## config.mk

```make
export PLATFORM = ihp-sg13g2
export DESIGN_NAME = kamus_lsu_mem
export DESIGN_NICKNAME = d
export VERILOG_FILES = /design/src/rtl/kamus_lsu_mem.sv
export SDC_FILE = /design/constraint.sdc
export NUM_CORES = 1
export LEC_CHECK = 0
export BUFFER_PORTS_ARGS = -buffer_cell sg13g2_buf_2
export CORE_MARGIN = 22
export CORE_UTILIZATION = 41
export CTS_CLUSTER_SIZE = 6
export DETAILED_ROUTE_END_ITERATION = 7
export PLACE_DENSITY = 0.78
export SLEW_MARGIN = 40
export SYNTH_ARGS = -nofsm -noshare
export SYNTH_HDL_FRONTEND = slang
export SYNTH_SLANG_ARGS = --single-unit
```

## constraint.sdc

```tcl
create_clock -name clk_i -period 0.85 [get_ports clk_i]
set_input_delay 0.1275 -clock clk_i [delete_from_list [all_inputs] [get_ports clk_i]]
set_output_delay 0.1275 -clock clk_i [all_outputs]
set_load 0.1 [all_outputs]
```

## src/rtl/kamus_lsu_mem.sv

```systemverilog
// Load/store MEM stage: drives the L1D req/gnt/rvalid bus, aligns store lanes,
// extends load data and holds the pipeline while an access is outstanding.
module kamus_lsu_mem #(
  parameter int ADDR_W      = 32,
  parameter int REG_ADDR_W  = 5,
  parameter int GNT_TIMEOUT = 16
) (
  input  logic                  clk_i,
  input  logic                  rst_ni,
  input  logic                  valid_exmem_i,
  input  logic                  mem_rd_exmem_i,
  input  logic                  mem_wr_exmem_i,
  input  logic [2:0]            funct3_exmem_i,
  input  logic [31:0]           alu_rslt_exmem_i,
  input  logic [31:0]           rs2_data_exmem_i,
  input  logic [REG_ADDR_W-1:0] rd_addr_exmem_i,
  input  logic                  regfile_wr_en_exmem_i,
  input  logic [1:0]            wb_mux_sel_exmem_i,
  output logic                  stall_o,
  output logic                  l1d_req_o,
  input  logic                  l1d_gnt_i,
  output logic                  l1d_we_o,
  output logic [3:0]            l1d_be_o,
  output logic [ADDR_W-1:0]     l1d_addr_o,
  output logic [31:0]           l1d_wr_data_o,
  input  logic                  l1d_rvalid_i,
  input  logic [31:0]           l1d_rd_data_i,
  output logic                  regfile_wr_en_memwb_reg_o,
  output logic [31:0]           alu_memwb_reg_o,
  output logic [31:0]           l1d_rd_data_memwb_reg_o,
  output logic [1:0]            wb_mux_sel_memwb_reg_o,
  output logic [REG_ADDR_W-1:0] rd_addr_memwb_reg_o,
  output logic                  misalign_memwb_reg_o,
  output logic                  bus_err_memwb_reg_o
);
  localparam int CNT_W = $clog2(GNT_TIMEOUT);

  typedef enum logic [1:0] {ST_IDLE, ST_REQ, ST_WAIT} state_e;

  state_e                  state_q, state_d;
  logic [CNT_W-1:0]        cnt_q, cnt_d;
  logic                    wr_en_q, wr_en_d;
  logic [31:0]             alu_q, alu_d;
  logic [31:0]             rd_data_q, rd_data_d;
  logic [1:0]              wb_sel_q, wb_sel_d;
  logic [REG_ADDR_W-1:0]   rd_addr_q, rd_addr_d;
  logic                    misalign_q, misalign_d;
  logic                    bus_err_q, bus_err_d;

  logic        mem_op, is_st, mis, req, stall, mis_evt, berr_evt;
  logic [1:0]  off;
  logic [3:0]  be;
  logic [31:0] wdata, ld_sh, ld_ext;
  logic [15:0] ld_h;

  assign mem_op = valid_exmem_i & (mem_rd_exmem_i | mem_wr_exmem_i);
  assign is_st  = mem_wr_exmem_i;
  assign off    = alu_rslt_exmem_i[1:0];
  assign ld_sh  = l1d_rd_data_i >> {off, 3'b000};
  assign ld_h   = off[1] ? l1d_rd_data_i[31:16] : l1d_rd_data_i[15:0];

  always_comb begin
    mis    = 1'b1;
    be     = 4'hF;
    wdata  = rs2_data_exmem_i;
    ld_ext = l1d_rd_data_i;
    case (funct3_exmem_i)
      3'b000, 3'b100: mis = 1'b0;
      3'b001, 3'b101: mis = off[0];
      3'b010:         mis = |off;
      default:        mis = 1'b1;
    endcase
    if (is_st) begin
      case (funct3_exmem_i[1:0])
        2'b00: begin
          be    = 4'b0001 << off;
          wdata = {4{rs2_data_exmem_i[7:0]}};
        end
        2'b01: begin
          be    = 4'b0011 << off;
          wdata = {2{rs2_data_exmem_i[15:0]}};
        end
        default: ;
      endcase
    end
    case (funct3_exmem_i)
      3'b000:  ld_ext = {{24{ld_sh[7]}}, ld_sh[7:0]};
      3'b100:  ld_ext = {24'h0, ld_sh[7:0]};
      3'b001:  ld_ext = {{16{ld_h[15]}}, ld_h};
      3'b101:  ld_ext = {16'h0, ld_h};
      default: ld_ext = l1d_rd_data_i;
    endcase
  end

  // Bus handshake: a request is accepted on a cycle where l1d_req_o & l1d_gnt_i;
  // the single response (load data or store ack) is the later l1d_rvalid_i
  // pulse. Address/be/data/we come from EX/MEM, which stall_o holds stable.
  always_comb begin
    state_d  = state_q;
    cnt_d    = cnt_q;
    req      = 1'b0;
    stall    = 1'b0;
    mis_evt  = 1'b0;
    berr_evt = 1'b0;
    case (state_q)
      ST_IDLE: begin
        cnt_d = '0;
        if (mem_op) begin
          if (mis) begin
            mis_evt = 1'b1;
          end else begin
            req     = 1'b1;
            stall   = 1'b1;
            state_d = l1d_gnt_i ? ST_WAIT : ST_REQ;
          end
        end
      end
      ST_REQ: begin
        if (cnt_q == CNT_W'(GNT_TIMEOUT - 1)) begin
          berr_evt = 1'b1;
          cnt_d    = '0;
          state_d  = ST_IDLE;
        end else begin
          req   = 1'b1;
          stall = 1'b1;
          if (l1d_gnt_i) begin
            cnt_d   = '0;
            state_d = ST_WAIT;
          end else begin
            cnt_d = cnt_q + CNT_W'(1);
          end
        end
      end
      ST_WAIT: begin
        stall = ~l1d_rvalid_i;
        if (l1d_rvalid_i) state_d = ST_IDLE;
      end
      default: state_d = ST_IDLE;
    endcase

    wr_en_d    = regfile_wr_en_exmem_i & ~stall & ~mis_evt & ~berr_evt;
    alu_d      = alu_rslt_exmem_i;
    rd_data_d  = ld_ext;
    wb_sel_d   = wb_mux_sel_exmem_i;
    rd_addr_d  = rd_addr_exmem_i;
    misalign_d = mis_evt;
    bus_err_d  = berr_evt;
  end

  always_ff @(posedge clk_i or negedge rst_ni) begin
    if (!rst_ni) begin
      state_q    <= ST_IDLE;
      cnt_q      <= '0;
      wr_en_q    <= 1'b0;
      alu_q      <= '0;
      rd_data_q  <= '0;
      wb_sel_q   <= '0;
      rd_addr_q  <= '0;
      misalign_q <= 1'b0;
      bus_err_q  <= 1'b0;
    end else begin
      state_q    <= state_d;
      cnt_q      <= cnt_d;
      wr_en_q    <= wr_en_d;
      alu_q      <= alu_d;
      rd_data_q  <= rd_data_d;
      wb_sel_q   <= wb_sel_d;
      rd_addr_q  <= rd_addr_d;
      misalign_q <= misalign_d;
      bus_err_q  <= bus_err_d;
    end
  end

  // Reset gates the combinational bus side so it reads idle while rst_ni is low.
  assign stall_o       = rst_ni & stall;
  assign l1d_req_o     = rst_ni & req;
  assign l1d_we_o      = rst_ni & is_st;
  assign l1d_be_o      = rst_ni ? be : 4'h0;
  assign l1d_addr_o    = rst_ni ? {alu_rslt_exmem_i[ADDR_W-1:2], 2'b00} : '0;
  assign l1d_wr_data_o = rst_ni ? wdata : 32'h0;

  assign regfile_wr_en_memwb_reg_o = wr_en_q;
  assign alu_memwb_reg_o           = alu_q;
  assign l1d_rd_data_memwb_reg_o   = rd_data_q;
  assign wb_mux_sel_memwb_reg_o    = wb_sel_q;
  assign rd_addr_memwb_reg_o       = rd_addr_q;
  assign misalign_memwb_reg_o      = misalign_q;
  assign bus_err_memwb_reg_o       = bus_err_q;
endmodule

```

* Yosys cells after proc, flatten, opt, wreduce, memory -nomap -nowiden
Index checks and enable logic that the tools add are counted.
** Word-level totals
- Bits in registers :: 80
- Input port bits :: 114
- Logic and storage cells :: 75
** Operators by class
- Add/sub/neg operators :: 1
- Eq/ne operators :: 12
- Shift operators :: 3
- Muxes and demuxes :: 30
- Bitwise gates (word level) :: 12
- Reductions and logical operators :: 8
** Operators with widths (number)
- 32-bit one-hot mux with 4 select lines :: 1
- 32-bit two-way mux :: 3
- 32-bit one-hot mux with 2 select lines :: 1
- 32-bit by 5-bit right shift with 8-bit output :: 1
- 16-bit two-way mux :: 1
- 4-bit two-way mux :: 4
- 4-bit one-hot mux with 2 select lines :: 2
- 2-bit two-way mux :: 6
- 1-bit two-way mux :: 8
- 1-bit bitwise AND :: 7
- 3-bit == test (second input constant) :: 2
- 2-bit != test (second input constant) :: 3
- 1-bit one-hot mux with 3 select lines :: 2
- 2-bit one-hot mux with 3 select lines :: 1
- 2-bit OR reduction :: 3
- 4-bit by 1-bit adder with 4-bit output (second input constant) :: 1
- 2-bit by 1-bit == test with 1-bit output (second input constant) :: 2
- 4-bit == test (second input constant) :: 1
- 2-bit logical NOT :: 2
- 1-bit NOT :: 4
- 4-bit AND reduction :: 1
- 1-bit by 2-bit left shift with 4-bit output (first input constant) :: 1
- 2-bit by 2-bit left shift with 4-bit output (first input constant) :: 1
- 3-bit by 1-bit == test with 1-bit output (second input constant) :: 1
- 7 further kinds :: 7

* Longest topological paths before layout
Gate-level depths: netlist of run 1.
- Depth after elaboration :: 10
- Depth in mapped cells :: 7
- Gate-level depth less buffers :: 4

* Worst setup path after synthesis of run 1
Ideal clock, no wire load.
- Path type :: register to output
- Start point :: register state_q[1]
- End point :: output port stall_o
- Arrival :: 1.251 ns
- Data required time :: 0.722 ns
- Setup slack :: -0.529 ns
- Stages on the path, launching flop included :: 4
- Buffers on the path :: 0
- Path through :: dfrbpq_1 -> nor4_1 -> a22oi_1 -> a21oi_1
** Between the ends
- Cells in the longest elaborated chain, start to end :: 3
- Elaborated cells on any way between the ends :: 5
- Classes of those cells :: 2 x eq/ne; 1 x mux; 1 x bitwise; 1 x reduce/logical
** Ends and longest elaborated chain
- from (decl) :: RTL line 40 : state_e state_q, state_d;
- from (signal assigned) :: RTL line 162 : state_q <= state_d;
- 2-bit == test, or another cell as far along :: RTL line 105 : case (state_q)
- 1-bit one-hot mux with 3 select lines * :: RTL line 105
- 1-bit bitwise AND * :: RTL line 175 : assign stall_o = rst_ni & stall;
- to (decl) :: RTL line 19 : output logic stall_o,
Every way passes the cells marked *; elsewhere a longest branch is shown, timed or not.

* Worst setup path in the final report of run 1
- Start point :: register cnt_q[3]
- End point :: output port stall_o
** Between the ends
- Cells in the longest elaborated chain, start to end :: 4
** Ends and longest elaborated chain
- from (decl) :: RTL line 41 : logic [CNT_W-1:0] cnt_q, cnt_d;
- from (signal assigned) :: RTL line 163 : cnt_q <= cnt_d;
- 4-bit == test :: RTL line 119 : if (cnt_q == CNT_W'(GNT_TIMEOUT - 1)) begin
- 1-bit two-way mux :: RTL line 119
- 1-bit one-hot mux with 3 select lines :: RTL line 105
- 1-bit bitwise AND :: RTL line 175
No other way between the ends.

==> metrics.md, run 1 <==
| Metric | Value |
|---|---|
| Outcome | finished, violations left |
| Failing checks | fanout limit, setup timing |
| Count of cell types in the netlist | 26 |
| Largest net degree at the start of global routing | 17 |
| Design Power | 12.6 mW |
| FF+latch count, synth | 80 |
| # placed instances | 722 |
| Register area share after synthesis | 56.8% |
| Commonest non-fill, non-tap cell in the layout | buf_2 |
| Antenna Diode Count | 0 |
| CP Cell Sequence | nand4_1, buf_2, a22oi_1, buf_2, a21oi_2, buf_16 |
| Synth Flop Type | dfrbpq_1 |
| Global-route wire length before repair | approximately 46 mm |
| Largest family of logic cells by synthesized area | simple AND/OR/NAND/NOR gates |
| Final Wtd Congestion | between 0.6 and 0.7 |
| FILL cells | 262 |
| Die width | around 170 um |
| First-pass DRT Iterations | 4 |
| Routed len/inst | 45.2 um |
| HP Class | input port to flip-flop |
| Final setup margin | -0.457 ns |
| Total negative slack | -3.70 ns |
| Root buffer cell | buf_4 |
| Final ANT Viol Nets | 0 |
| Critical path depth | 6 |
| Total gr overflow | 0 |
| FP Rows | 34 |
| Total Routed Length | 37.2 mm |
| Crit-path most repeated cell | buf_2 |
| Vias per Instance | 6.76 |
| P&R area growth vs syn | 126% |
| Synth top area cells | dfrbpq_1 57%, and2_1 5.4%, nand2_1 5.3% |
| Nets@finish | 924 |
| Leakage | 356 nW |
| Pre-CTS worst setup slack | -0.263 ns |
| Slew Limit Fails | 0 |
| GRT Total Usage | 14.3% |
| Fmax | 765 MHz |
| CP Launch Type | flip-flop |
| IO Pins | 259 |
| Max incr delay on CP | 0.20 ns |
| Crit path time final | 1.31 ns |
| Max-fanout violation count | 1 |
| Worst skew pair latency | 0.33 ns |
| Final setup vio count | 48 |
| Pwr dens | 804 nW/um^2 |
| TritonCTS buffer count | 17 |
| DRC | 0 |
| Mux share of post-synthesis cell area | 3.18% |
| Clock-pin transition on the worst setup and hold timing paths | 0.04 ns |
| Max-cap viol count | 0 |
| Critical path fanouts, max | 3 |
| Clock sink total | 80 |
| Internal | 8.73 mW |
| Max_slew headroom | 83.8% |
| DR vias | 5566 |
| Clk_skew | 0.000812 ns |
| Clock power share | a little under a quarter |
| Synth Cell Area | 6910 sq um |
| DRT iter0 DRCs | approximately 630 |
| Cell Count, Final, Fillers Out | a little over 800 |
| Initial Util | 41.5% |
| Deepest clock path buffer count | 2 |
| Number of antenna violations at the first check in global routing | 0 |
| Final Core Density | 93.7% |
| Worst EP arrival | 1.18 ns |
| Switching share of power | 30.4% |
| Port bufs | 256 |
| Final Cycle Share | 154% |
| Slowest stage cell, crit path | dfrbpq_2 |
| Post-DP HPWL | 21.5 mm |
| Core box area | 16700 sq um |
| CP Data Required Time | 0.72 ns |
| WHS Path Cells | 3 |
| Worst setup path category | flip-flop to output port |
| Yosys top cell area share | 56.8% |
| Peak supply drop | 13800 uV |
| Die Ht | 174 um |
| Sequential power share | 43.2% |
| RSZ-0062 raised after global routing | yes |
| Switching power total | 3.82 mW |
| XOR/XNOR Fraction of Synth Area | 0% |
| Share of layout cells above drive strength 1 | 51.0% |
| Most frequent cells in the layout | 125 x buf_2, 93 x buf_8, 85 x buf_1 |
| Tapcells | 0 |
| R2R cell count | 7 |
| Slew of the pin with the lowest slew margin | 0.406 ns |
| Crit. End Element | output port |
| Post-synthesis cell count | about 390 |
| DIE AREA | 30200 sq um |
| YS warnings | 1 |
| Cell taking the most area after synthesis | dfrbpq_1 |
| Final Hold Fails | 0 |
| Htree depth | 4 |
| Post-synthesis compound-gate area fraction | 13.3% |
| Buf/Inv on CP | 3 |
| Gate power share | 34.0% |
| Simple-gate share of the synthesized area | ~21% |
| Mean post-synth cell area | 17.5 sq um |
| Top delay family on crit path | buffers and inverters |
| CTS tree | built |
| Vias in the first global route | 5040 |
-- synth_stat cells (all sizes together), types with 4 or more instances --
cell type / instances
inv: 11
a21oi: 32
a21o: 17
nand2b: 18
dfrbpq: 80
o21ai: 22
nor2: 22
buf: 31
and2: 41
nor3: 4
a22oi: 19
nand3: 12
nand2: 50
mux2: 12
nor2b: 16
-- worst min-delay path, stage by stage --
cell and delay, ns:
buf_2 0.06, a22oi_1 0.06, nand2_1 0.05
-- path summary, 6_finish.rpt --
check                                     start                               endpoint  slack (ns)
max                        cnt_q[3]$_DFFE_PN0P_                                stall_o       -0.46
min                            l1d_rd_data_i[9]   l1d_rd_data_memwb_reg_o[9]$_DFF_PN0_        0.02
max reg2reg                cnt_q[3]$_DFFE_PN0P_                 state_q[1]$_DFFE_PN0P_       -0.14
min reg2reg                cnt_q[1]$_DFFE_PN0P_                   cnt_q[1]$_DFFE_PN0P_        0.43
max in group asynchronous                rst_ni    wb_mux_sel_memwb_reg_o[1]$_DFF_PN0_        0.31
min in group asynchronous                rst_ni  l1d_rd_data_memwb_reg_o[29]$_DFF_PN0_        0.11
-- cells by family after synthesis --
family / after synthesis
multiplexers: 12
other: 1
flip-flops: 80
AND/OR/NAND/NOR: 169
buffers and inverters: 42
AO/OA/AOI/OAI: 90
-- registers in the layout (all words and copies together), names as in the netlist --
signal,cells
rd_addr_memwb_reg_o,5
wb_mux_sel_memwb_reg_o,2
alu_memwb_reg_o,32
bus_err_memwb_reg_o,1
state_q,2
misalign_memwb_reg_o,1
l1d_rd_data_memwb_reg_o,32
cnt_q,4
regfile_wr_en_memwb_reg_o,1
-- routing by layer --
metal   vias up  GRT usage (%)  wire length (um)
Metal1     2222              -                 -
Metal2     2811           38.8             17900
Metal3      507           19.5             14700
Metal4       26           1.39              4460
Metal5        -              0                73
-- through the flow --
step / hold WS (ns) / cell area [sq um]
floorplan: 0.160 / 7490
global route: -0.00473 / 15600
detailed placement: 0.219 / 12600
CTS: 0.00132 / 15000
finish: 0.0188 / 15600
global placement: 0.219 / 12600
-- cell type report --
cell class / count / area [sq um] / area share (%)
inverters: 11 / 59.9 / 0.384
tie cells: 2 / 14.5 / 0.0930
clock buffers: 32 / 501 / 3.21
flip-flops and latches: 80 / 3940 / 25.2
repair buffers: 427 / 8210 / 52.6
multi-input cells: 271 / 2890 / 18.5
-- power groups by stage --
stage          sequential (mW)  combinational, mW  clock, mW
2_1_floorplan             6.21               1.19          0
3_3_place_gp              5.36               3.43          0
5_1_grt                   5.43               4.36       3.00
4_1_cts                   5.34               3.90       2.68
6_report                  5.42               4.27       2.86
3_5_place_dp              5.37               3.49          0
-- timing repair --
item,in CTS,in global routing
setup endpoints to repair,132,131
hold buffers,52,0
gates resized for setup,140,79
pin swaps,39,18
setup buffers,17,9
endpoints found under the hold margin,50,0
(Power assumes the default switching activity.)
==> inputs of run 2 (changes only) <==
Settings changed: ABC_AREA from default to 1, CORE_UTILIZATION 41 to 40, PLACE_DENSITY 0.78 to 0.76.
==> metrics.md, run 2 <==
| Metric | Value |
|---|---|
| Outcome | finished, violations left |
| Failing checks | fanout limit, setup timing |
| Gate power share | 35.9% (+1.9 points) |
| Fmax | 813 MHz (+6.2%) |
| Clock power share | 20.6% (-2.2 points) |
| WHS Path Cells | 3 (unchanged) |
| Hold Path Origin | l1d_rd_data_i[25] |
| CTS tree | built |
| Reg-to-Reg Start | state_q[0]$_DFFE_PN0P_ |
| DRT iter0 DRCs | 469 (-25%) |
| Final Hold Fails | 0 (unchanged) |
| CP Data Required Time | 0.72 ns (about the same) |
| Antenna Diode Count | 0 (unchanged) |
| Critical path fanouts, max | 4 (+1) |
| RSZ-0062 raised after global routing | yes |
| CP Cell Sequence | nor2_2, nand2_2, nor2_2, nor3_2, nor2_2, buf_16 |
| R2r endpoint | state_q[1]$_DFFE_PN0P_ |
| Internal | 8.64 mW (-1.0%) |
| Final Cycle Share | 145% (-9.0 points) |
| Final Wtd Congestion | 0.639 (+0.55%) |
| Htree depth | 4 (unchanged) |
| Hold Slack | 0.0136 ns (-0.00520 ns) |
| IO Pins | 259 (unchanged) |
| Layer with the highest usage | Metal2 |
| Post-synthesis cell count | 454 (+15%) |
| Worst EP arrival | 1.10 ns (-0.08 ns) |
| HP Class | input port to flip-flop |
| Top delay family on crit path | simple AND/OR/NAND/NOR gates |
| Crit-path most repeated cell | nor2_2 |
| Metal4 Track Usage GR | 1.53% (+0.14 points) |
| TritonCTS buffer count | 17 (unchanged) |
| Number of antenna violations at the first check in global routing | 0 (unchanged) |
| Multi-input logic area | 2570 sq um (-11%) |
| DIE AREA | 30500 sq um (+0.84%) |
| Slew Limit Fails | 0 (unchanged) |
| Die Ht | 175 um (+0.42%) |
| Cell taking the most area after synthesis | dfrbpq_1 |
| Clock-pin transition on the worst setup and hold timing paths | 0.04 ns (about the same) |
| Nets@finish | 996 (+7.8%) |
| Port bufs | 256 (unchanged) |
| Final setup vio count | 40 (-17%) |
| Tapcells | 0 (unchanged) |
| Routing usage on Metal3 | 19.1% (-0.40 points) |
| Pwr dens | 808 nW/um^2 (+0.48%) |
| Clk_skew | 0.00304 ns (+0.00223 ns) |
| Max incr delay on CP | 0.21 ns (about the same) |
| Vias in the first global route | 5089 (+0.97%) |
| Total Routed Length | 36.1 mm (-3.0%) |
| CP Launch Type | flip-flop |
| DRC | 0 (unchanged) |
| Deepest clock path buffer count | 2 (unchanged) |
| Largest net degree at the start of global routing | 17 (unchanged) |
| Switching power total | 3.95 mW (+3.4%) |
| Leakage | 345 nW (-3.1%) |
| Total gr overflow | 0 (unchanged) |
| Final setup margin | -0.380 ns (+0.0767 ns) |
| Mean post-synth cell area | 15.0 sq um (-14%) |
| Core box area | 16700 sq um (+0.37%) |
| Max-cap viol count | 0 (unchanged) |
| Share of layout cells above drive strength 1 | 51.9% (+0.90 points) |
| Routed len/inst | 41.0 um (-9.3%) |
| Peak supply drop | 13200 uV (-4.7%) |
| Synth Flop Type | dfrbpq_1 |
| Worst skew pair latency | 0.34 ns (about the same) |
| DR vias | 5419 (-2.6%) |
| Post-DP HPWL | 21.2 mm (-1.5%) |
| Total negative slack | -5.18 ns (-1.48 ns) |
| Crit. End Element | output port |
| Switching share of power | 31.4% (+0.93 points) |
| Global-route wire length before repair | 45.4 mm (-1.7%) |
| Commonest non-fill, non-tap cell in the layout | buf_2 |
| Root buffer cell | buf_4 |
| Count of cell types in the netlist | 21 (-19%) |
| Clock sink total | 80 (unchanged) |
| P&R area growth vs syn | 129% |
| R2R cell count | 7 (unchanged) |
| Yosys top cell area share | 57.5% (+0.77 points) |
| Critical path depth | 6 (unchanged) |
| First-pass DRT Iterations | 5 (+1) |
| Hold endpoint | l1d_rd_data_memwb_reg_o[25]$_DFF_PN0_ |
| Synth top cells by count | 107 x nand2_1, 85 x inv_1, 80 x dfrbpq_1 |
| Initial Util | 40.8% (-0.71 points) |
| Synth Cell Area | 6810 sq um (-1.3%) |
| FF+latch count, synth | 80 (unchanged) |
| Die width | 175 um (+0.42%) |
| Vias per Instance | 6.16 (-8.9%) |
| Buf/Inv on CP | 1 (-2) |
| Sequential power share | 43.5% (+0.3 points) |
| Synth top area cells | dfrbpq_1 58%, nand2_1 11%, inv_1 6.8% |
| Pre-CTS worst setup slack | -0.255 ns (+0.00744 ns) |
| FP Rows | 34 (unchanged) |
| Register area share after synthesis | 57.5% (+0.77 points) |
| Max-fanout violation count | 1 (unchanged) |
| Worst reg-to-reg setup slack | -0.08 ns (+0.06 ns) |
| FILL cells | 326 (+24%) |
| GRT Total Usage | 14.0% (-0.30 points) |
| Reg area | 3930 sq um (-0.28%) |
| Most frequent cell after synthesis | nand2_1 |
| Crit path time final | 1.23 ns (-0.0767 ns) |
| Max_slew headroom | 90.7% (+6.9 points) |
| Most frequent cells in the layout | 129 x buf_2, 81 x nand2_1, 81 x buf_8 |
| Worst setup path category | flip-flop to output port |
| YS warnings | 1 (unchanged) |
| Final ANT Viol Nets | 0 (unchanged) |
| Global Route Metal2 Usage | 37.7% (-1.1 points) |
| Slew of the pin with the lowest slew margin | 0.234 ns (-0.172 ns) |
| Design Power | 12.6 mW (+0.32%) |
| Slowest stage cell, crit path | dfrbpq_2 |
## run 2: cell count changes in the layout (fill, tap and decap cells not counted), moves of 17 or more
| cell | change |
|---|---|
| and2_2 | -21 |
| nand3_1 | +17 |
| inv_2 | +38 |
| a21o_1 | -17 |
| nand2_1 | +56 |
| inv_1 | +33 |
| and2_1 | -20 |
## run 2: timing repair
item | 4_1_cts | 5_1_grt
setup buffers | 27 | 12
endpoints found under the setup margin | 117 | 111
gates resized for setup | 111 | 104
hold endpoints to repair | 50 | 1
hold buffers | 50 | 1
pin swaps | 29 | 25
## run 2: power by group through the flow
stage / logic [mW] / clock network (mW) / registers [mW]
floorplan: 1.22 / 0 / 6.29
global placement: 3.67 / 0 / 5.44
detailed placement: 3.75 / 0 / 5.45
CTS: 4.08 / 2.44 / 5.43
global route: 4.65 / 2.72 / 5.49
finish: 4.52 / 2.59 / 5.48
## run 2: stage by stage
step / utilization, % / cell area, sq um / instances
final: 93.2 / 15600 / 880
after global routing: 93.2 / 15600 / 880
after CTS: 88.7 / 14800 / 872
after detailed placement: 76.9 / 12900 / 787
after global placement: 76.9 / 12900 / 787
after floorplan: - / 7240 / 455
## run 2: final cells by class
cell class | instances | area share, %
Clock buffer | 17 | 2.51
Inverter | 86 | 3.63
Multi-Input combinational cell | 263 | 16.5
Sequential cell | 80 | 25.2
Tie cell | 2 | 0.0931
Timing Repair Buffer | 432 | 52.0
## run 2: worst max-delay path by stage
stage | startpoint | end | slack (ns)
after detailed placement | funct3_exmem_i[0] | l1d_wr_data_o[12] | -0.26
final | state_q[1]$_DFFE_PN0P_ | stall_o | -0.38
after global placement | funct3_exmem_i[0] | l1d_wr_data_o[24] | -0.16
after global routing | state_q[1]$_DFFE_PN0P_ | l1d_req_o | -0.45
after CTS | cnt_q[1]$_DFFE_PN0P_ | stall_o | -0.35
after floorplan | alu_rslt_exmem_i[1] | stall_o | -0.14
## run 2: worst min-delay path, cell delays in order
cell and delay (ns):
buf_2 0.06, nand2_1 0.04, nand3_1 0.07
## run 2: routing by layer
| metal | vias to the layer above | wire length (um) |
|---|---|---|
| Metal1 | 2316 | - |
| Metal2 | 2685 | 18600 |
| Metal3 | 402 | 14400 |
| Metal4 | 16 | 3010 |
| Metal5 | - | 108 |
## run 2: kinds of logic (layout without fill, tap and decap cells)
kind of cell | count (synthesis) | in the layout | synth area share, %
AOI/OAI and AO/OA | 71 | 71 | 9.85
buffers and inverters | 110 | 535 | 9.91
DFF | 80 | 80 | 57.5
muxes | 2 | 2 | 0.533
other | 1 | 2 | 0.107
and+or+nand+nor | 190 | 190 | 22.1
